===== src/rtl/shared_ram_rr.sv =====
// shared_ram_rr: single-port synchronous RAM shared by CORES requesters.
// A round-robin arbiter picks one requester per cycle. The winner's access
// completes at the next posedge. Read data is registered, and rdValid flags
// which core the current dataOut belongs to.
//
// Handshake: core i drives req[i] together with wrEn[i], its address slice and
// its dataIn slice, and holds them stable. gnt[i] is a combinational
// acknowledge. The access is taken at the first posedge where req[i] and
// gnt[i] are both high. Dropping req[i] before that edge withdraws the request.
// At most one gnt bit is ever set.
module shared_ram_rr #(
    parameter int DATA_WIDTH = 12,
    parameter int DEPTH      = 256,
    parameter int ADDR_WIDTH = $clog2(DEPTH),
    parameter int CORES      = 4
) (
    input  logic                          clk,
    input  logic                          rstN,
    input  logic [CORES-1:0]              req,
    input  logic [CORES-1:0]              wrEn,
    input  logic [CORES*ADDR_WIDTH-1:0]   address,
    input  logic [CORES*DATA_WIDTH-1:0]   dataIn,
    output logic [CORES-1:0]              gnt,
    output logic [DATA_WIDTH-1:0]         dataOut,
    output logic [CORES-1:0]              rdValid
);

    localparam int PTR_W = (CORES > 1) ? $clog2(CORES) : 1;

    logic [DATA_WIDTH-1:0] mem [DEPTH];

    logic [PTR_W-1:0]      ptr;
    logic [PTR_W-1:0]      nextPtr;
    logic [PTR_W-1:0]      gntIdx;
    logic [PTR_W-1:0]      cand;
    logic [PTR_W:0]        sum;
    logic                  gntValid;
    logic [ADDR_WIDTH-1:0] selAddr;
    logic [DATA_WIDTH-1:0] selData;
    logic                  selWr;
    logic                  addrOk;

    // Round-robin search: scan ptr, ptr+1, ... wrapping modulo CORES; first requester wins.
    always_comb begin
        gntValid = 1'b0;
        gntIdx   = '0;
        cand     = '0;
        sum      = '0;
        if (rstN) begin
            for (int off = 0; off < CORES; off++) begin
                sum = {1'b0, ptr} + (PTR_W+1)'(off);
                if (sum >= (PTR_W+1)'(CORES)) begin
                    sum = sum - (PTR_W+1)'(CORES);
                end
                cand = sum[PTR_W-1:0];
                if (!gntValid && req[cand]) begin
                    gntValid = 1'b1;
                    gntIdx   = cand;
                end
            end
        end
    end

    // One-hot grant vector built from the winning index.
    always_comb begin
        gnt = '0;
        if (gntValid) begin
            gnt[gntIdx] = 1'b1;
        end
    end

    // Route the winner's access fields to the single memory port.
    assign selAddr = address[gntIdx*ADDR_WIDTH +: ADDR_WIDTH];
    assign selData = dataIn[gntIdx*DATA_WIDTH +: DATA_WIDTH];
    assign selWr   = wrEn[gntIdx];
    // Only matters when DEPTH is not a power of two.
    assign addrOk  = (32'(selAddr) < DEPTH);
    assign nextPtr = (gntIdx == PTR_W'(CORES-1)) ? '0 : gntIdx + 1'b1;

    // Pointer moves past the core just served; holds when nobody is granted.
    always_ff @(posedge clk) begin
        if (!rstN) begin
            ptr <= '0;
        end else if (gntValid) begin
            ptr <= nextPtr;
        end
    end

    // Memory write port; out-of-range writes are dropped. gnt is 0 in reset.
    always_ff @(posedge clk) begin
        if (gntValid && selWr && addrOk) begin
            mem[selAddr] <= selData;
        end
    end

    // Registered read: dataOut holds across writes and idle cycles; rdValid pulses per read.
    always_ff @(posedge clk) begin
        if (!rstN) begin
            dataOut <= '0;
            rdValid <= '0;
        end else begin
            rdValid <= '0;
            if (gntValid && !selWr) begin
                dataOut <= addrOk ? mem[selAddr] : '0;
                rdValid <= gnt;
            end
        end
    end

endmodule


===== config.mk =====
export PLATFORM = asap7
export DESIGN_NAME = shared_ram_rr
export DESIGN_NICKNAME = d
export VERILOG_FILES = /design/src/rtl/shared_ram_rr.sv
export SDC_FILE = /design/constraint.sdc
export NUM_CORES = 2
export LEC_CHECK = 0
export BUFFER_PORTS_ARGS = -buffer_cell BUFx3_ASAP7_75t_R
export CAP_MARGIN = 20
export CORE_UTILIZATION = 60
export CORNER = WC
export CTS_CLUSTER_SIZE = 40
export DETAILED_ROUTE_END_ITERATION = 8
export PLACE_DENSITY = 0.78
export SETUP_SLACK_MARGIN = 5.0
export SYNTH_ARGS = -nofsm -noshare
export SYNTH_HDL_FRONTEND = slang
export SYNTH_SLANG_ARGS = --single-unit

===== constraint.sdc =====
# times in ps, capacitances in fF
create_clock -name clk -period 1045 [get_ports clk]
set_input_delay 156.75 -clock clk [delete_from_list [all_inputs] [get_ports clk]]
set_output_delay 156.75 -clock clk [all_outputs]
set_load 5 [all_outputs]

==> impl_metrics.csv <==
group,metric,value,unit
synthesis,netlist_instances,16000,
worst_setup_path,worstPathMaxFanout,9,
placed_design,hpwl,33300,um
final_layout,drive_gt1_frac,0.384,
cts,cts_tree,"done",
floorplanning,die_w,61.8,um
detailed_routing,drt_iter0_markers,3035,
cts,htreeDepth,4,
worst_setup_path,end_kind,"flip-flop",
final_layout,area.growth.synth_to_final,3.60,%
final_layout,fin_util,0.623,
floorplanning,pin_count,110,
cts,clk_pin_slew,21,ps
synthesis,syn-cell-area,0.00215,mm2
power,p_leak,31100,nW
synthesis,synth_most_common_cell,"OA21x2",
timing,finalMaxSlewViolations,0,
detailed_routing,ant_nets,0,
timing,hold_violations,0,
synthesis,synth_area_leaders,"DFFHQNx1 42%, OA21x2 20%, NAND2x1 14%, BUFx2 5.6%, AO21x1 3.6%",
final_layout,num-fill-cells,17600,
global_routing,grt_remaining_overflow,0,
floorplanning,initial_core_util,0.602,
global_routing,first_global_vias,125000,
detailed_routing,vias,147000,
synthesis,yosys_warnings,1,
cts,clock-sinks,3090,
final_layout,finalNetCount,15400,
detailed_routing,drtPass1Iterations,6,
timing,setup_violations,0,
worst_setup_path,startpoint_type,"flip-flop",
worst_setup_path,critPathKind,"reg2reg",
run_status,status,"complete, no violations",
run,maxCapViolCount,0,
global_routing,grt_pass1_wl,74900,um
detailed_routing,route.detailed.drc,0,
cts,numCtsBuffers,175,
cts,cts_hold_buffers,0,
synthesis,synthDistinctLibCells,31,
synthesis,synth_top_area_frac,0.420,
timing,hold-worst-slack,44.6,ps
timing,period_share,0.977,
timing,period_needed,1021,ps
cts,post-cts-setup-buffers,0,
cts,cts_resized,0,
floorplanning,core_area,0.00357,mm2
timing,relSlewSlack,0.138,
timing,tns,0,ps
timing,fin_worst_skew,16.7,ps
final_layout,instances_no_fill,16200,
synthesis,synth-async-reset-ratio,0,
detailed_routing,via_per_inst,9.10,
worst_setup_path,required,1203,ps
cts,cts_buffer_depth,4,
detailed_routing,wl_per_cell,3.15,um
placed_design,numPortBuffers,109,
detailed_routing,routed_wl,50900,um
synthesis,synth_largest_area_cell,"DFFHQNx1",
cts,clock_latency,170,ps
power,powerDensity,3340,mW/mm2
synthesis,synth_common_cells,"4,105 x OA21x2, 3,335 x NAND2x1, 3,090 x DFFHQNx1",
synthesis,synth_ff_type,"DFFHQNx1",
synthesis,synth_fp_nets,16100,
floorplanning,dieArea,0.00382,mm2
worst_setup_path,r2r_setup_slack,24,ps
placed_design,gp_congestion,0.618,
floorplanning,rows,221,
global_routing,grt_start_max_net_pins,75,
worst_hold_path,hold_class,"in2reg",
timing,tightest_slew,276,ps
worst_setup_path,critPathArrivalTime,1179,ps
synthesis,avgSynthCellArea,0.134,um2
cts,cts_root_buffer,"BUFx16f",
global_routing,grt.total_usage,0.153,
floorplanning,die_h,61.8,um
timing,max_clock_freq,980,MHz
synthesis,synth-seq-cells,3090,
power,vdd_drop_max,0.00294,V
final_layout,antenna_cells,0,
timing,rsz0062_at_grt,"false",
placed_design,dp_cells,15800,
synthesis,synth-seq-area-share,0.420,
critical path: stages, from the launching register on:
cell and delay [ps]:
DFFHQNx1 118, INVx1 46, AND4x1 57, OR3x1 57, AO21x1 54, BUFx2 58
AO221x1 86, OR3x1 95, BUFx2 96, OAI22x1 30, OR4x1 78, AO22x1 49
AO221x1 74, AO22x1 55, OA31x2 38
flip-flops by register name (all words and copies together), names as in the netlist:
signal and count:
mem 3072, rdValid 4, dataOut 12, ptr 2
routing by layer:
| layer | global-route usage | part of all wire | up-vias | wire length, um |
|---|---|---|---|---|
| M1 | - | - | 53500 | - |
| M2 | 0.391 | 0.37 | 82600 | 18700 |
| M7 | 0.000416 | 0.00031 | - | 16 |
| M6 | 0.000175 | 0.00083 | 2 | 42 |
| M4 | 0.0441 | 0.15 | 625 | 7550 |
| M3 | 0.297 | 0.46 | 10300 | 23600 |
| M5 | 0.0205 | 0.019 | 29 | 984 |
metrics by stage:
| stage | worst slack (ps) | power (W) | instance area [um2] |
|---|---|---|---|
| finish | 24.4 | 0.00742 | 2220 |
| global route | 20.0 | 0.00756 | 2220 |
| CTS | 54.6 | 0.00739 | 2220 |
| detailed placement | -3.22 | 0.00494 | 2130 |
| global placement | 3.94 | 0.00493 | 2130 |
| floorplan | 171 | 0.00465 | 2150 |
path summary, 6_finish.rpt:
check / start / to / cells past startpoint
worst max-delay path: ptr[1] / dataOut[2] / 14
worst min-delay path: rstN / ptr[1] / 2
worst max register to register: ptr[1] / dataOut[2] / 14
worst min register to register: mem[29][6] / mem[29][6] / 2
report_power, final:
part,switching [W],internal (W)
registers,0.000137,0.00313
clock network,0.00100,0.00154
logic,0.000862,0.000721
cell families after synthesis:
family                 Yosys count  synth area share
DFF                           3090             0.420
AOI/OAI and AO/OA             6633             0.339
and+or+nand+nor               4260             0.174
buffers and inverters         2022            0.0666
cell type report:
cell class / instances / area [um2] / share of cell area
Clock buffer: 280 / 91.7 / 0.0412
Tap cell: 665 / 19.4 / 0.00872
Inverter: 234 / 10.2 / 0.00460
Timing Repair Buffer: 963 / 93.0 / 0.0418
Sequential cell: 3090 / 901 / 0.405
Clock inverter: 36 / 5.73 / 0.00258
Multi-Input combinational cell: 10900 / 1100 / 0.496
cells in the final DEF, fill, tap and decap left out, drive strengths merged:
cell type	synthesis	layout
OR4	94	94
DFFHQN	3090	3090
AO221	94	94
CKINVDC	0	9
AND3	10	10
AOI221	8	8
OA211	216	216
OAI22	256	256
AOI21	213	213
OA31	18	18
AO222	13	13
AO21	894	894
OR2	4	4
AO22	208	208
NOR2	5	5
AND4	2	2
BUF	1788	1243
AOI211	404	404
OR5	3	3
INV	234	261
NAND2	3339	3339
AO32	2	2
OR3	501	501
OA21	4105	4105
OAI21	201	201
AND2	302	302
OA221	1	1
No activity file was read; power rests on OpenSTA's default activity.
